<file path="src/rtl/brazo_pkg.sv">
// Shared definitions for the servo arm sequencer: FSM states, frame timing
// defaults and the ROM end-of-sequence marker.
package brazo_pkg;

    typedef enum logic [2:0] {
        REPOSO,
        LEER,
        CARGAR,
        EJECUTAR,
        FIN
    } estado_t;

    // 20 ms frame at 50 MHz
    localparam int CICLOS_TRAMA = 1000000;
    // 1 ms high time for angle 0
    localparam int PULSO_MIN    = 50000;
    // Extra high cycles per angle LSB
    localparam int PASO_ANGULO  = 196;
    // Width of the frame counter and of the PWM compare
    localparam int ANCHO_TRAMA  = 20;
    // Duration value that marks the last step of a sequence
    localparam logic [7:0] MARCA_FIN = 8'hFF;

endpackage

</file>
<file path="src/rtl/generador_pwm.sv">
// Servo PWM generator: holds the angle for a whole frame (reloaded only at
// condiv==0) and drives pwm high while condiv is below the pulse width.
module generador_pwm #(
    parameter int PULSO_MIN   = brazo_pkg::PULSO_MIN,
    parameter int PASO_ANGULO = brazo_pkg::PASO_ANGULO
) (
    input  logic        CLK,
    input  logic        RST,
    input  logic [19:0] condiv,
    input  logic [7:0]  angulo_sig,
    input  logic        ocupado,
    output logic        pwm
);
    import brazo_pkg::*;

    localparam logic [ANCHO_TRAMA-1:0] BASE = ANCHO_TRAMA'(PULSO_MIN);
    localparam logic [ANCHO_TRAMA-1:0] PASO = ANCHO_TRAMA'(PASO_ANGULO);

    logic [7:0]             angulo_act;
    logic [ANCHO_TRAMA-1:0] umbral;

    // Take the next angle only at the start of a frame so a frame never mixes two widths
    always_ff @(posedge CLK or posedge RST) begin
        if (RST) begin
            angulo_act <= 8'd0;
        end else if (condiv == 20'd0) begin
            angulo_act <= angulo_sig;
        end
    end

    // Pulse width in cycles, compared unsigned over the full 20-bit range
    always_comb begin
        umbral = BASE + ({12'd0, angulo_act} * PASO);
        pwm    = ocupado && (condiv < umbral);
    end

endmodule

</file>
<file path="src/rtl/secuenciador_servo.sv">
// Servo sequencer: walks a ROM of {angle, duration} steps, hands each
// duration to the frame-count enable block and drives the servo PWM.
// Optional build macro SECUENCIA_LAZO_EN: at the end of the sequence pulse
// terminado and restart from address 0 instead of stopping.
module secuenciador_servo #(
    parameter int CICLOS_TRAMA = brazo_pkg::CICLOS_TRAMA,
    parameter int ULTIMA_DIR   = 63,
    parameter int PULSO_MIN    = brazo_pkg::PULSO_MIN,
    parameter int PASO_ANGULO  = brazo_pkg::PASO_ANGULO
) (
    input  logic        CLK,
    input  logic        RST,
    input  logic        iniciar,
    input  logic        habilitador,
    input  logic [15:0] rom_datos,
    output logic [5:0]  rom_dir,
    output logic [19:0] condiv,
    output logic [7:0]  datosROM,
    output logic        pwm,
    output logic        ocupado,
    output logic        terminado
);
    import brazo_pkg::*;

    localparam logic [ANCHO_TRAMA-1:0] ULTIMO_CONDIV = ANCHO_TRAMA'(CICLOS_TRAMA - 1);
    localparam logic [5:0]             DIR_FIN       = 6'(ULTIMA_DIR);

    estado_t    estado;
    logic [7:0] angulo_sig;
    logic       fin_secuencia;

    assign fin_secuencia = (rom_dir == DIR_FIN) || (datosROM == MARCA_FIN);

    // Free-running frame counter, independent of the sequencer state
    always_ff @(posedge CLK or posedge RST) begin
        if (RST) begin
            condiv <= 20'd0;
        end else if (condiv == ULTIMO_CONDIV) begin
            condiv <= 20'd0;
        end else begin
            condiv <= condiv + 20'd1;
        end
    end

    // Sequencer FSM with registered ocupado/terminado
    always_ff @(posedge CLK or posedge RST) begin
        if (RST) begin
            estado     <= REPOSO;
            rom_dir    <= 6'd0;
            datosROM   <= 8'd0;
            angulo_sig <= 8'd0;
            ocupado    <= 1'b0;
            terminado  <= 1'b0;
        end else begin
            terminado <= 1'b0;
            case (estado)
                REPOSO: begin
                    if (iniciar) begin
                        rom_dir <= 6'd0;
                        ocupado <= 1'b1;
                        estado  <= LEER;
                    end
                end
                LEER: begin
                    estado <= CARGAR;
                end
                CARGAR: begin
                    angulo_sig <= rom_datos[15:8];
                    datosROM   <= rom_datos[7:0];
                    estado     <= EJECUTAR;
                end
                EJECUTAR: begin
                    if (habilitador) begin
                        if (fin_secuencia) begin
`ifdef SECUENCIA_LAZO_EN
                            terminado <= 1'b1;
                            rom_dir   <= 6'd0;
                            estado    <= LEER;
`else
                            terminado <= 1'b1;
                            ocupado   <= 1'b0;
                            estado    <= FIN;
`endif
                        end else begin
                            rom_dir <= rom_dir + 6'd1;
                            estado  <= LEER;
                        end
                    end
                end
                FIN: begin
                    estado <= REPOSO;
                end
                default: begin
                    ocupado <= 1'b0;
                    estado  <= REPOSO;
                end
            endcase
        end
    end

    generador_pwm #(
        .PULSO_MIN  (PULSO_MIN),
        .PASO_ANGULO(PASO_ANGULO)
    ) u_pwm (
        .CLK       (CLK),
        .RST       (RST),
        .condiv    (condiv),
        .angulo_sig(angulo_sig),
        .ocupado   (ocupado),
        .pwm       (pwm)
    );

endmodule

</file>
<file path="config.mk">
export PLATFORM = ihp-sg13g2
export DESIGN_NAME = secuenciador_servo
export DESIGN_NICKNAME = d
export VERILOG_FILES = /design/src/rtl/brazo_pkg.sv /design/src/rtl/generador_pwm.sv /design/src/rtl/secuenciador_servo.sv
export SDC_FILE = /design/constraint.sdc
export NUM_CORES = 1
export LEC_CHECK = 0
export ABC_AREA = 0
export BUFFER_PORTS_ARGS = -buffer_cell sg13g2_buf_2
export CORE_ASPECT_RATIO = 0.75
export CORE_MARGIN = 25
export CORE_UTILIZATION = 55
export CTS_BUF_LIST = sg13g2_buf_4 sg13g2_buf_8
export DETAILED_ROUTE_END_ITERATION = 10
export PLACE_DENSITY = 0.78
export RECOVER_POWER = 50
export SYNTH_ARGS = -nofsm -noshare
export SYNTH_HDL_FRONTEND = slang
export SYNTH_HIERARCHICAL = 1
export SYNTH_SLANG_ARGS = --single-unit
</file>
<file path="constraint.sdc">
create_clock -name CLK -period 3.6 [get_ports CLK]
set_clock_uncertainty 0.05 [all_clocks]
set_input_delay 0.72 -clock CLK [delete_from_list [all_inputs] [get_ports CLK]]
set_output_delay 0.72 -clock CLK [all_outputs]
set_load 0.005 [all_outputs]
</file>
# Word level (Yosys, flattened, before mapping)
# Cells that the tools add are included.
# W data, S select, Z words.
# classes
add_sub_neg	3
n_mux	16
n_bitwise	1
multipliers	1
n_eq_ne	11
n_reduce_logical	9
n_lt_le_gt_ge	1
# op_table
operator	n
$add A20 B1 Y20 const B	1
$eq A20 B20 Y1 const B	1
$logic_not A20 Y1	1
$lt A20 B20 Y1	1
$mux W20	1
$mux W6	3
$add A16 B16 Y17 const A	1
$mul A8 B6 Y14 const B	1
$pmux W3 S4	1
$pmux W6 S2	1
$mux W3	3
$eq A8 B8 Y1 const B	1
$ne A2 B2 Y1 const B	4
$reduce_and A4 Y1	2
$add A6 B1 Y6 const B	1
$eq A3 B2 Y1 const B	2
$eq A6 B6 Y1 const B	1
$mux W1	6
$eq A3 B1 Y1 const B	1
$eq A3 B3 Y1 const B	1
$logic_not A3 Y1	1
$pmux W1 S3	1
$reduce_or A3 Y1	1
$reduce_and A2 Y1	1
4 further kinds	4
# word_totals
reg_bits	55
in_bits	20
elab_cells	50

# Logic depth before layout (Yosys ltp)
# Gate-level depths: netlist of the first run.
# logic_depth
depth_word	5
depth_mapped	15
mapped_depth_nobuf	12

# By module
# The synthesis of the first run kept the hierarchy.
# by_module_without_submodules
mod	n_inst	area_each_um2	cells_each
secuenciador_servo	1	3895.4	195
generador_pwm	1	2982.7	255

# Least setup slack after synthesis of the first run
# OpenSTA, ideal clock, no wires.
# synth_path
kind	flip-flop to output port
from	register u_pwm.angulo_act[6]
to	output port pwm
slack_ns	0.888
arrival_ns	1.942
path_stages_with_launch	13
required_ns	2.830
n_path_buf	0
cell_sequence	dfrbpq_1 -> inv_1 -> a221oi_1 -> xnor2_1 -> o21ai_1 -> xnor2_1 -> a21o_1 -> a221oi_1 -> a21o_1 -> nand3_1 -> a221oi_1 -> o21ai_1 -> a21oi_1
# synth_via
elab_chain_len	4
# synth_lines
item	line_no	rtl
start, declared	generador_pwm.sv:19	logic [7:0] angulo_act;
start signal, assigned	generador_pwm.sv:27	angulo_act <= angulo_sig;
$mul A8 B6 Y14	generador_pwm.sv:33	umbral = BASE + ({12'd0, angulo_act} * PASO);
$add A16 B16 Y17	generador_pwm.sv:33	
$lt A20 B20 Y1	generador_pwm.sv:34	pwm = ocupado && (condiv < umbral);
$logic_and A1 B1 Y1	generador_pwm.sv:34	
end, declared	secuenciador_servo.sv:19	output logic pwm,
# Every way passes these cells.

# Worst setup path in the final report of the first run
# layout_path
from	register u_pwm.angulo_act[3]
to	output port pwm
# The elaborated chain is that of the path after synthesis.

==> results of run 1 <==
## synthesized netlist by cell type (all sizes together) (12+ instances only)
master	number
dfrbpq	55
nor3	21
nand2	26
inv	29
a221oi	14
xnor2	32
nand4	16
nor4	15
mux2	25
a21oi	20
and2	12
nor2b	16
o21ai	36
nor2	32
nand3	23
buf	17
## power groups by stage
stage / Clock [mW] / Combinational (mW) / Sequential [mW]
finish: 0.224 / 0.273 / 1.07
floorplan: 0 / 0.185 / 1.06
global placement: 0 / 0.279 / 1.08
detailed placement: 0 / 0.286 / 1.08
global route: 0.247 / 0.302 / 1.09
CTS: 0.227 / 0.287 / 1.07
## state kept, by name, indices dropped and copies added, names as in the netlist
| register | flops |
|---|---|
| condiv | 20 |
| ocupado | 1 |
| estado | 3 |
| datosROM | 8 |
| u_pwm/angulo_act | 8 |
| angulo_sig | 8 |
| rom_dir | 6 |
| terminado | 1 |
## path summary, 6_finish.rpt
check	to	startpoint
min	u_pwm/angulo_act[7]	angulo_sig[7]
max reg2reg	u_pwm/angulo_act[5]	condiv[6]
min in group asynchronous	condiv[3]	RST
max	pwm	u_pwm/angulo_act[3]
max in group asynchronous	condiv[8]	RST
min reg2reg	u_pwm/angulo_act[7]	angulo_sig[7]
## cells by family after synthesis
group                  Yosys count
AO/OA/AOI/OAI                   86
XOR/XNOR                        39
AND/OR/NAND/NOR                199
multiplexers                    25
buffers and inverters           46
flip-flops                      55
## worst max-delay path: cells and delay by family, from the launching register on
kind	cells	cell delay, ns
AOI/OAI and AO/OA	6	0.95
buffers and inverters	3	0.42
DFF	1	0.27
and+or+nand+nor	6	0.80
## per-stage QoR
| step | setup TNS (ns) | hold slack (ns) | cells | power [mW] | setup slack, ns |
|---|---|---|---|---|---|
| finish | 0 | 0.240 | 542 | 1.57 | 0.155 |
| global route | -0.0509 | 0.252 | 542 | 1.63 | -0.0509 |
| CTS | 0 | 0.242 | 532 | 1.59 | 0.0792 |
| detailed placement | 0 | 0.228 | 522 | 1.37 | 0.344 |
| global placement | 0 | 0.221 | 522 | 1.36 | 0.504 |
| floorplan | 0 | 0.212 | 450 | 1.25 | 0.888 |
## metal layers
layer   wire length (um)  share of wire  vias up  track usage
Metal5                72         0.0049        -            0
Metal4               773          0.053        6     0.000341
Metal3              6810           0.46      180        0.122
Metal2              7030           0.48     1718        0.182
Metal1                 -              -     1837            -
## cell type report
cell class / count / area, um2
clock inverter: 1 / 5.44
sequential: 55 / 2690
timing repair buffer: 99 / 809
clock buffer: 9 / 131
inverter: 29 / 160
multi-input combinational: 349 / 3830
fill: 652 / 4530
## timing repair
action	4_1_cts	5_1_grt
endpoints found under the hold margin	0	0
setup endpoints to repair	0	1
resized for setup	0	3
setup buffers	0	10
==> results.sh, run 1 <==
export IMPL_outcome="finished clean"
export IMPL_synth_nets=470
export IMPL_syn_inst=450
export IMPL_cts_tree="built"
export IMPL_nNetsFinal=563
export IMPL_fin_crit_sh=0.957
export IMPL_grt_pass1_wl_um=23100
export IMPL_cp_data_arrival_time_ns=2.68
export IMPL_design_die_area_mm2=0.0263
export IMPL_drv_slew=0
export IMPL_drv_cap=0
export IMPL_finalHoldViolCount=0
export IMPL_drtIter0Drc=383
export IMPL_required_ns=2.83
export IMPL_yosys_top_cells_area="dfrbpq_1 (39%), xnor2_1 (6.8%), mux2_1 (6.6%)"
export IMPL_synth_xor_area_share=0.0823
export IMPL_coreArea_mm2=0.0122
export IMPL_hold_depth=2
export IMPL_combPwrFrac=0.174
export IMPL_switching_share=0.203
export IMPL_antenna_found_initial=0
export IMPL_powerDensity_mw_per_mm2=205
export IMPL_initial_core_util=0.566
export IMPL_cts_root_buf="buf_4"
export IMPL_io_buffers=56
export IMPL_ctsHoldBuffers=0
export IMPL_max_stage_delay_ns=0.31
export IMPL_grt_max_degree=9
export IMPL_drc=0
export IMPL_gp_congestion=0.535
export IMPL_avgViaCountPerCell=6.90
export IMPL_wl_um=14700
export IMPL_htreeDepth=3
export IMPL_p_leak_nw=318
export IMPL_tightest_slew_ns=0.553
export IMPL_p_switching_mw=0.317
export IMPL_path_cells="buf_2 > buf_1 > nand2_1 > nor3_1 > nor4_1 > a221oi_1 > or4_1 > nand3_1 > a221oi_1 > a21o_1 > nand3_1 > a221oi_1 > o21ai_1 > a21oi_1 > buf_2"
export IMPL_yosysWarnings=4
export IMPL_clock_power_share=0.143
export IMPL_hp_class="register to register"
export IMPL_taps=0
export IMPL_yosysTopAreaCellShare=0.392
export IMPL_postRouteAntennaNets=0
export IMPL_num_vias=3741
export IMPL_dpl_hpwl_um=11700
export IMPL_drt_pass1_iterations=5
export IMPL_synth_area_mm2=0.00688
export IMPL_relSlewSlack=0.780
export IMPL_r2r_cells=6
export IMPL_ff2ff_setup_slack_ns=1.74
export IMPL_final_cell_mix="dfrbpq_1 (55), buf_2 (50), buf_1 (49)"
export IMPL_ys_seq_elements=55
export IMPL_yosysSeqAreaShare=0.392
export IMPL_fin_area_mm2=0.00763
export IMPL_overflow=0
export IMPL_synthMuxAreaShare=0.0659
export IMPL_synth_compound_area_frac=0.132
export IMPL_drive_gt1_frac=0.131
export IMPL_crit_fanout=7
export IMPL_diodes=0
export IMPL_grt_pass1_vias=3580
export IMPL_critPathKind="register to output port"
export IMPL_worstSetupStartpointType="register"
export IMPL_die_x_um=179
export IMPL_clkLatencyLatePin_ns=0.24
export IMPL_synth_distinct_cells=37
export IMPL_cp_common_cell="a221oi_1"
export IMPL_rows=25
export IMPL_end_kind="output port"
export IMPL_dpl_cell_area_mm2=0.00742
export IMPL_cts_buffer_depth=2
export IMPL_drv_fanout=0
export IMPL_slowest_stage="a221oi_1"
export IMPL_fin_crit_ns=3.45
export IMPL_path_clk_slew_ns=0.05
export IMPL_clkSinkCount=55
export IMPL_avgSynthCellArea_um2=15.3
export IMPL_peakVddDrop_mv=2.71
export IMPL_setup_violations_final=0
export IMPL_synth_simple_area_share=0.276
export IMPL_synth_comb_area_leader="simple AND/OR/NAND/NOR gates"
export IMPL_clock_fmax_mhz=290
export IMPL_grt_usage=0.0746
export IMPL_fin_util=0.627
export IMPL_p_int_mw=1.25
export IMPL_routedWlPerCell_um=27.1
export IMPL_postSynth_topFlopCell="dfrbpq_1"
export IMPL_die_h_um=147
export IMPL_area_growth_pct=10.9
export IMPL_numCtsBuffers=9
export IMPL_yosysTopAreaCell="dfrbpq_1"
export IMPL_p_seq_frac=0.683
export IMPL_final_common_cell="dfrbpq_1"
export IMPL_ios=57
(Power assumes the default switching activity.)
==> inputs of run 2 (changes only) <==
--- a/config.mk
+++ b/config.mk
@@ -7,12 +7,14 @@
 export LEC_CHECK = 0
 export ABC_AREA = 0
 export BUFFER_PORTS_ARGS = -buffer_cell sg13g2_buf_2
+export CELL_PAD_IN_SITES_DETAIL_PLACEMENT = 0
+export CELL_PAD_IN_SITES_GLOBAL_PLACEMENT = 1
 export CORE_ASPECT_RATIO = 0.75
 export CORE_MARGIN = 25
-export CORE_UTILIZATION = 55
+export CORE_UTILIZATION = 51
 export CTS_BUF_LIST = sg13g2_buf_4 sg13g2_buf_8
 export DETAILED_ROUTE_END_ITERATION = 10
-export PLACE_DENSITY = 0.78
+export PLACE_DENSITY_LB_ADDON = 0.1
 export RECOVER_POWER = 50
 export SYNTH_ARGS = -nofsm -noshare
 export SYNTH_HDL_FRONTEND = slang
==> run 2 against run 1 <==
Compared with the run above:
- clock power down 3%
- global-route usage shrank 0.78 points
- cell count rose by 1.5%
- critical path depth rose by 1
- die area grew 5.4%
- wire length down 6.9%
- combinational power about the same
- sequential cell count unchanged
- register-to-register slack worse by 0.14 ns
- fmax rose by 2.5%
- core utilization fell by 4.2 points
- non-clock buffer count grew 8
==> results.sh, run 2 (synthesis results as in run 1) <==
export IMPL_outcome="finished clean"
export IMPL_grt_pass1_wl_um=21700
export IMPL_relSlewSlack=0.703
export IMPL_critPathKind="register to output port"
export IMPL_drive_gt1_frac=0.127
export IMPL_dpl_cell_area_mm2=0.00744
export IMPL_num_vias=3494
export IMPL_startpoint="u_pwm/angulo_act[1]"
export IMPL_path_clk_slew_ns=0.05
export IMPL_drv_fanout=0
export IMPL_diodes=0
export IMPL_initial_core_util=0.524
export IMPL_ios=57
export IMPL_crit_fanout=8
export IMPL_postRouteAntennaNets=0
export IMPL_tightest_slew_ns=0.745
export IMPL_taps=0
export IMPL_finalHoldViolCount=0
export IMPL_multi_input_area_mm2=0.00383
export IMPL_area_growth_pct=11.7
export IMPL_worstSetupStartpointType="register"
export IMPL_nNetsFinal=571
export IMPL_die_x_um=184
export IMPL_hp_class="register to register"
export IMPL_final_instance_count_excl_fill=550
export IMPL_cts_tree="built"
export IMPL_avgViaCountPerCell=6.35
export IMPL_regMostFlops="condiv"
export IMPL_wl_um=13700
export IMPL_io_buffers=56
export IMPL_dp_slack_ns=0.418
export IMPL_cp_data_arrival_time_ns=2.59
export IMPL_fin_crit_sh=0.934
export IMPL_total_power_mw=1.56
export IMPL_final_common_cell="buf_1"
export IMPL_end_kind="output port"
export IMPL_antenna_found_initial=0
export IMPL_worst_slack_ns=0.239
export IMPL_overflow=0
export IMPL_powerDensity_mw_per_mm2=202
export IMPL_numCtsBuffers=9
export IMPL_final_cell_mix="buf_1 (57), dfrbpq_1 (55), buf_2 (50)"
export IMPL_dp_cells=524
export IMPL_fillers=746
export IMPL_hp_start="angulo_sig[0]"
export IMPL_p_leak_nw=371
export IMPL_fin_crit_ns=3.36
export IMPL_cts_root_buf="buf_4"
export IMPL_rows=26
export IMPL_drv_slew=0
export IMPL_htreeDepth=3
export IMPL_grt_pass1_vias=3529
export IMPL_grt_usage=0.0668
export IMPL_peakVddDrop_mv=5.57
export IMPL_setup_violations_final=0
export IMPL_gp_congestion=0.543
export IMPL_clkLatencyLatePin_ns=0.23
export IMPL_design_die_area_mm2=0.0277
export IMPL_required_ns=2.83
export IMPL_timing_rr_start="condiv[6]"
export IMPL_clock_fmax_mhz=298
export IMPL_routedWlPerCell_um=24.9
export IMPL_drv_cap=0
export IMPL_fin_util=0.586
export IMPL_dpl_hpwl_um=10900
export IMPL_die_h_um=151
export IMPL_ctsHoldBuffers=0
export IMPL_drc=0
export IMPL_coreArea_mm2=0.0131
export IMPL_grt_max_degree=9
export IMPL_layout_area_seq_mm2=0.00269
export IMPL_drtIter0Drc=242
export IMPL_drt_pass1_iterations=4
export IMPL_clkSinkCount=55
export IMPL_cts_buffer_depth=2
export IMPL_largest_reg_flops=20
export IMPL_fin_area_mm2=0.00768
[run 2: changes by cell type in the layout (fill, tap and decap cells not counted)]
| cell | previous run | this run |
|---|---|---|
| buf_1 | 49 | 57 |
| inv_1 | 29 | 30 |
| inv_2 | 1 | 0 |
[run 2: path summary, 6_finish.rpt]
path                       slack, ns                  end  cells after the start
max                             0.24                  pwm                     16
min                             0.23  u_pwm/angulo_act[0]                      2
max reg2reg                     1.60  u_pwm/angulo_act[5]                      6
min reg2reg                     0.23  u_pwm/angulo_act[0]                      2
max in group asynchronous       2.09            condiv[2]                      5
min in group asynchronous       0.77          datosROM[1]                      2
[run 2: layer usage]
layer | up-vias | track usage | wire length [um]
Metal1 | 1847 | - | -
Metal2 | 1553 | 0.150 | 6380
Metal5 | - | 0 | 5
Metal4 | 2 | 0 | 406
Metal3 | 92 | 0.120 | 6870
[run 2: cell type report]
cell class / instances / share of cell area
multi-input cells: 349 / 0.498
clock inverters: 1 / 0.000709
repair buffers: 107 / 0.113
clock buffers: 9 / 0.0170
flip-flops and latches: 55 / 0.351
inverters: 29 / 0.0205
[run 2: through the flow]
step	hold slack [ns]	TNS, ns
CTS	0.243	0
detailed placement	0.239	0
global placement	0.227	0
finish	0.233	0
global route	0.259	-0.0270
floorplan	0.212	0
[run 2: where the power goes]
part	total, mW	internal (mW)	switching [mW]
registers	1.07	1.00	0.0669
clock network	0.218	0.0931	0.124
logic	0.270	0.158	0.112
[run 2: repair_timing]
| action | in CTS | in global routing |
|---|---|---|
| endpoints found under the setup margin | 0 | 1 |
| setup buffers | 0 | 16 |
| gates resized for setup | 0 | 1 |
| hold endpoints to repair | 0 | 0 |
[run 2: critical path, stage by stage (launching register included)]
cell	delay [ns]
dfrbpq_1	0.26
buf_1	0.19
buf_1	0.12
and3_1	0.13
o21ai_1	0.06
o21ai_1	0.08
a22oi_1	0.12
a221oi_1	0.27
buf_1	0.23
nand2_1	0.10
a21o_1	0.13
a221oi_1	0.18
o21ai_1	0.12
o21ai_1	0.11
o21ai_1	0.06
a21oi_1	0.10
buf_2	0.10
==> inputs of run 3 (changes only) <==
--- a/config.mk
+++ b/config.mk
@@ -11,7 +11,7 @@
 export CELL_PAD_IN_SITES_GLOBAL_PLACEMENT = 1
 export CORE_ASPECT_RATIO = 0.75
 export CORE_MARGIN = 25
-export CORE_UTILIZATION = 51
+export CORE_UTILIZATION = 35
 export CTS_BUF_LIST = sg13g2_buf_4 sg13g2_buf_8
 export DETAILED_ROUTE_END_ITERATION = 10
 export PLACE_DENSITY_LB_ADDON = 0.1
==> run 3 against run 2 <==
Compared with the run above:
- clock power increased by 50%
- largest cell class unchanged
- critical path type unchanged
- cell count decreased by 2.0%
- critical path depth decreased by 1
- global-route usage decreased by 1.1 points
- highest routed layer unchanged
==> results.sh, run 3 (synthesis results as in run 1) <==
export IMPL_outcome="finished clean"
export IMPL_coreArea_mm2=0.0189
export IMPL_dpl_hpwl_um=12000
export IMPL_grt_pass1_vias=3673
export IMPL_fillers=1218
export IMPL_clock_power_share=0.196
export IMPL_drv_cap=0
export IMPL_fin_area_mm2=0.00765
export IMPL_rsz0062_at_grt="false"
export IMPL_required_ns=2.83
export IMPL_regMostFlops="condiv"
export IMPL_top_layer="Metal5"
export IMPL_clkSinkCount=55
export IMPL_timing_rr_start="condiv[6]"
export IMPL_setup_violations_final=0
export IMPL_critPathKind="register to output port"
export IMPL_end_kind="output port"
export IMPL_layout_area_seq_mm2=0.00269
export IMPL_final_common_cell="buf_1"
export IMPL_ff2ff_setup_slack_ns=1.73
export IMPL_hold_depth=2
export IMPL_nNetsFinal=560
export IMPL_switching_share=0.196
export IMPL_avgViaCountPerCell=6.45
export IMPL_p_switching_mw=0.327
export IMPL_drt_pass1_iterations=4
export IMPL_drv_slew=0
export IMPL_p_seq_frac=0.644
export IMPL_die_h_um=171
export IMPL_die_x_um=212
export IMPL_worstSetupStartpointType="register"
export IMPL_rows=31
export IMPL_wl_um=15000
export IMPL_cp_data_arrival_time_ns=2.53
export IMPL_crit_fanout=8
export IMPL_startpoint="u_pwm/angulo_act[3]"
export IMPL_cts_buffer_depth=2
export IMPL_relSlewSlack=0.747
export IMPL_postRouteAntennaNets=0
export IMPL_drtIter0Drc=153
export IMPL_fin_crit_sh=0.917
export IMPL_grt_pass1_wl_um=23400
export IMPL_tightest_slew_ns=0.635
export IMPL_worstReg2RegEnd="u_pwm/angulo_act[1]"
export IMPL_cts_root_buf="buf_8"
export IMPL_clock_fmax_mhz=303
export IMPL_ios=57
export IMPL_initial_core_util=0.364
export IMPL_overflow=0
export IMPL_powerDensity_mw_per_mm2=218
export IMPL_finalHoldViolCount=0
export IMPL_peakVddDrop_mv=5.24
export IMPL_combPwrFrac=0.161
export IMPL_largest_reg_flops=20
export IMPL_gp_congestion=0.548
export IMPL_wl_metal4_um=136
export IMPL_numCtsBuffers=9
export IMPL_area_growth_pct=11.3
export IMPL_r2r_cells=6
export IMPL_design_die_area_mm2=0.0363
export IMPL_hp_class="register to register"
export IMPL_num_vias=3478
export IMPL_drive_gt1_frac=0.106
export IMPL_diodes=0
export IMPL_grt_usage=0.0556
export IMPL_wl_metal2_um=6920
export IMPL_io_buffers=56
export IMPL_multi_input_area_mm2=0.00382
export IMPL_drv_fanout=0
export IMPL_dpl_cell_area_mm2=0.00742
export IMPL_clkLatencyLatePin_ns=0.18
export IMPL_tns_ns=0
export IMPL_p_int_mw=1.34
export IMPL_grt_max_degree=9
export IMPL_drc=0
export IMPL_antenna_found_initial=0
export IMPL_crit_end="pwm"
export IMPL_path_clk_slew_ns=0.03
export IMPL_htreeDepth=3
export IMPL_p_leak_nw=729
export IMPL_taps=0
export IMPL_wl_metal3_um=7900
export IMPL_routedWlPerCell_um=27.8
export IMPL_total_power_mw=1.67
export IMPL_cts_tree="built"
export IMPL_final_cell_mix="buf_1 (58), dfrbpq_1 (55), buf_2 (38)"
export IMPL_fin_crit_ns=3.30
==> run 3: changes by cell type in the layout (fill, tap and decap cells not counted) <==
| cell | previous run | this run |
|---|---|---|
| buf_1 | 57 | 58 |
| buf_8 | 0 | 9 |
| nor3_1 | 19 | 20 |
| nor3_2 | 2 | 1 |
| buf_4 | 9 | 0 |
| buf_2 | 50 | 38 |
==> run 3: worst max-delay path: stages, from the launching register on <==
cell,delay (ns)
dfrbpq_1,0.23
buf_1,0.18
buf_1,0.18
o21ai_1,0.09
mux2_1,0.15
xnor2_1,0.16
a221oi_1,0.33
buf_1,0.14
nand4_1,0.11
and3_2,0.14
a221oi_1,0.18
o21ai_1,0.11
o21ai_1,0.11
o21ai_1,0.06
a21oi_1,0.08
buf_2,0.09
==> run 3: layout make-up <==
class	instances	share of cell area
Clock buffer	9	0.0277
Inverter	29	0.0206
Clock inverter	1	0.000711
Sequential cell	55	0.352
Multi-Input combinational cell	349	0.499
Timing Repair Buffer	96	0.100
==> run 3: per-layer routing <==
| layer | track usage | vias to the layer above |
|---|---|---|
| Metal2 | 0.115 | 1614 |
| Metal5 | 0 | - |
| Metal4 | 0 | 2 |
| Metal3 | 0.107 | 37 |
| Metal1 | - | 1825 |
==> run 3: power by group through the flow <==
stage / clock, mW / sequential (mW) / combinational (mW)
after floorplan: 0 / 1.06 / 0.185
after global placement: 0 / 1.09 / 0.287
after detailed placement: 0 / 1.09 / 0.289
after CTS: 0.337 / 1.08 / 0.289
after global routing: 0.358 / 1.09 / 0.301
final: 0.326 / 1.07 / 0.268
==> run 3: how the worst min path moves through the flow <==
stage | from | end | slack [ns]
after global placement | angulo_sig[7] | u_pwm/angulo_act[7] | 0.23
after CTS | angulo_sig[7] | u_pwm/angulo_act[7] | 0.24
after detailed placement | angulo_sig[7] | u_pwm/angulo_act[7] | 0.23
final | angulo_sig[7] | u_pwm/angulo_act[7] | 0.23
after floorplan | angulo_sig[0] | u_pwm/angulo_act[0] | 0.21
after global routing | angulo_sig[7] | u_pwm/angulo_act[7] | 0.25
==> run 3: stage by stage <==
step | cells | utilization | hold slack, ns | setup WS, ns
after CTS | 531 | 0.404 | 0.240 | 0.127
after floorplan | 450 | - | 0.212 | 0.888
after global placement | 521 | 0.392 | 0.230 | 0.329
after global routing | 539 | 0.405 | 0.249 | 0.0100
after detailed placement | 521 | 0.392 | 0.230 | 0.355
final | 539 | 0.405 | 0.233 | 0.297
==> run 3: timing repair <==
action	4_1_cts	5_1_grt
gates resized for setup	0	1
hold buffers	0	0
hold endpoints to repair	0	0
setup endpoints to repair	0	1
setup buffers	0	8
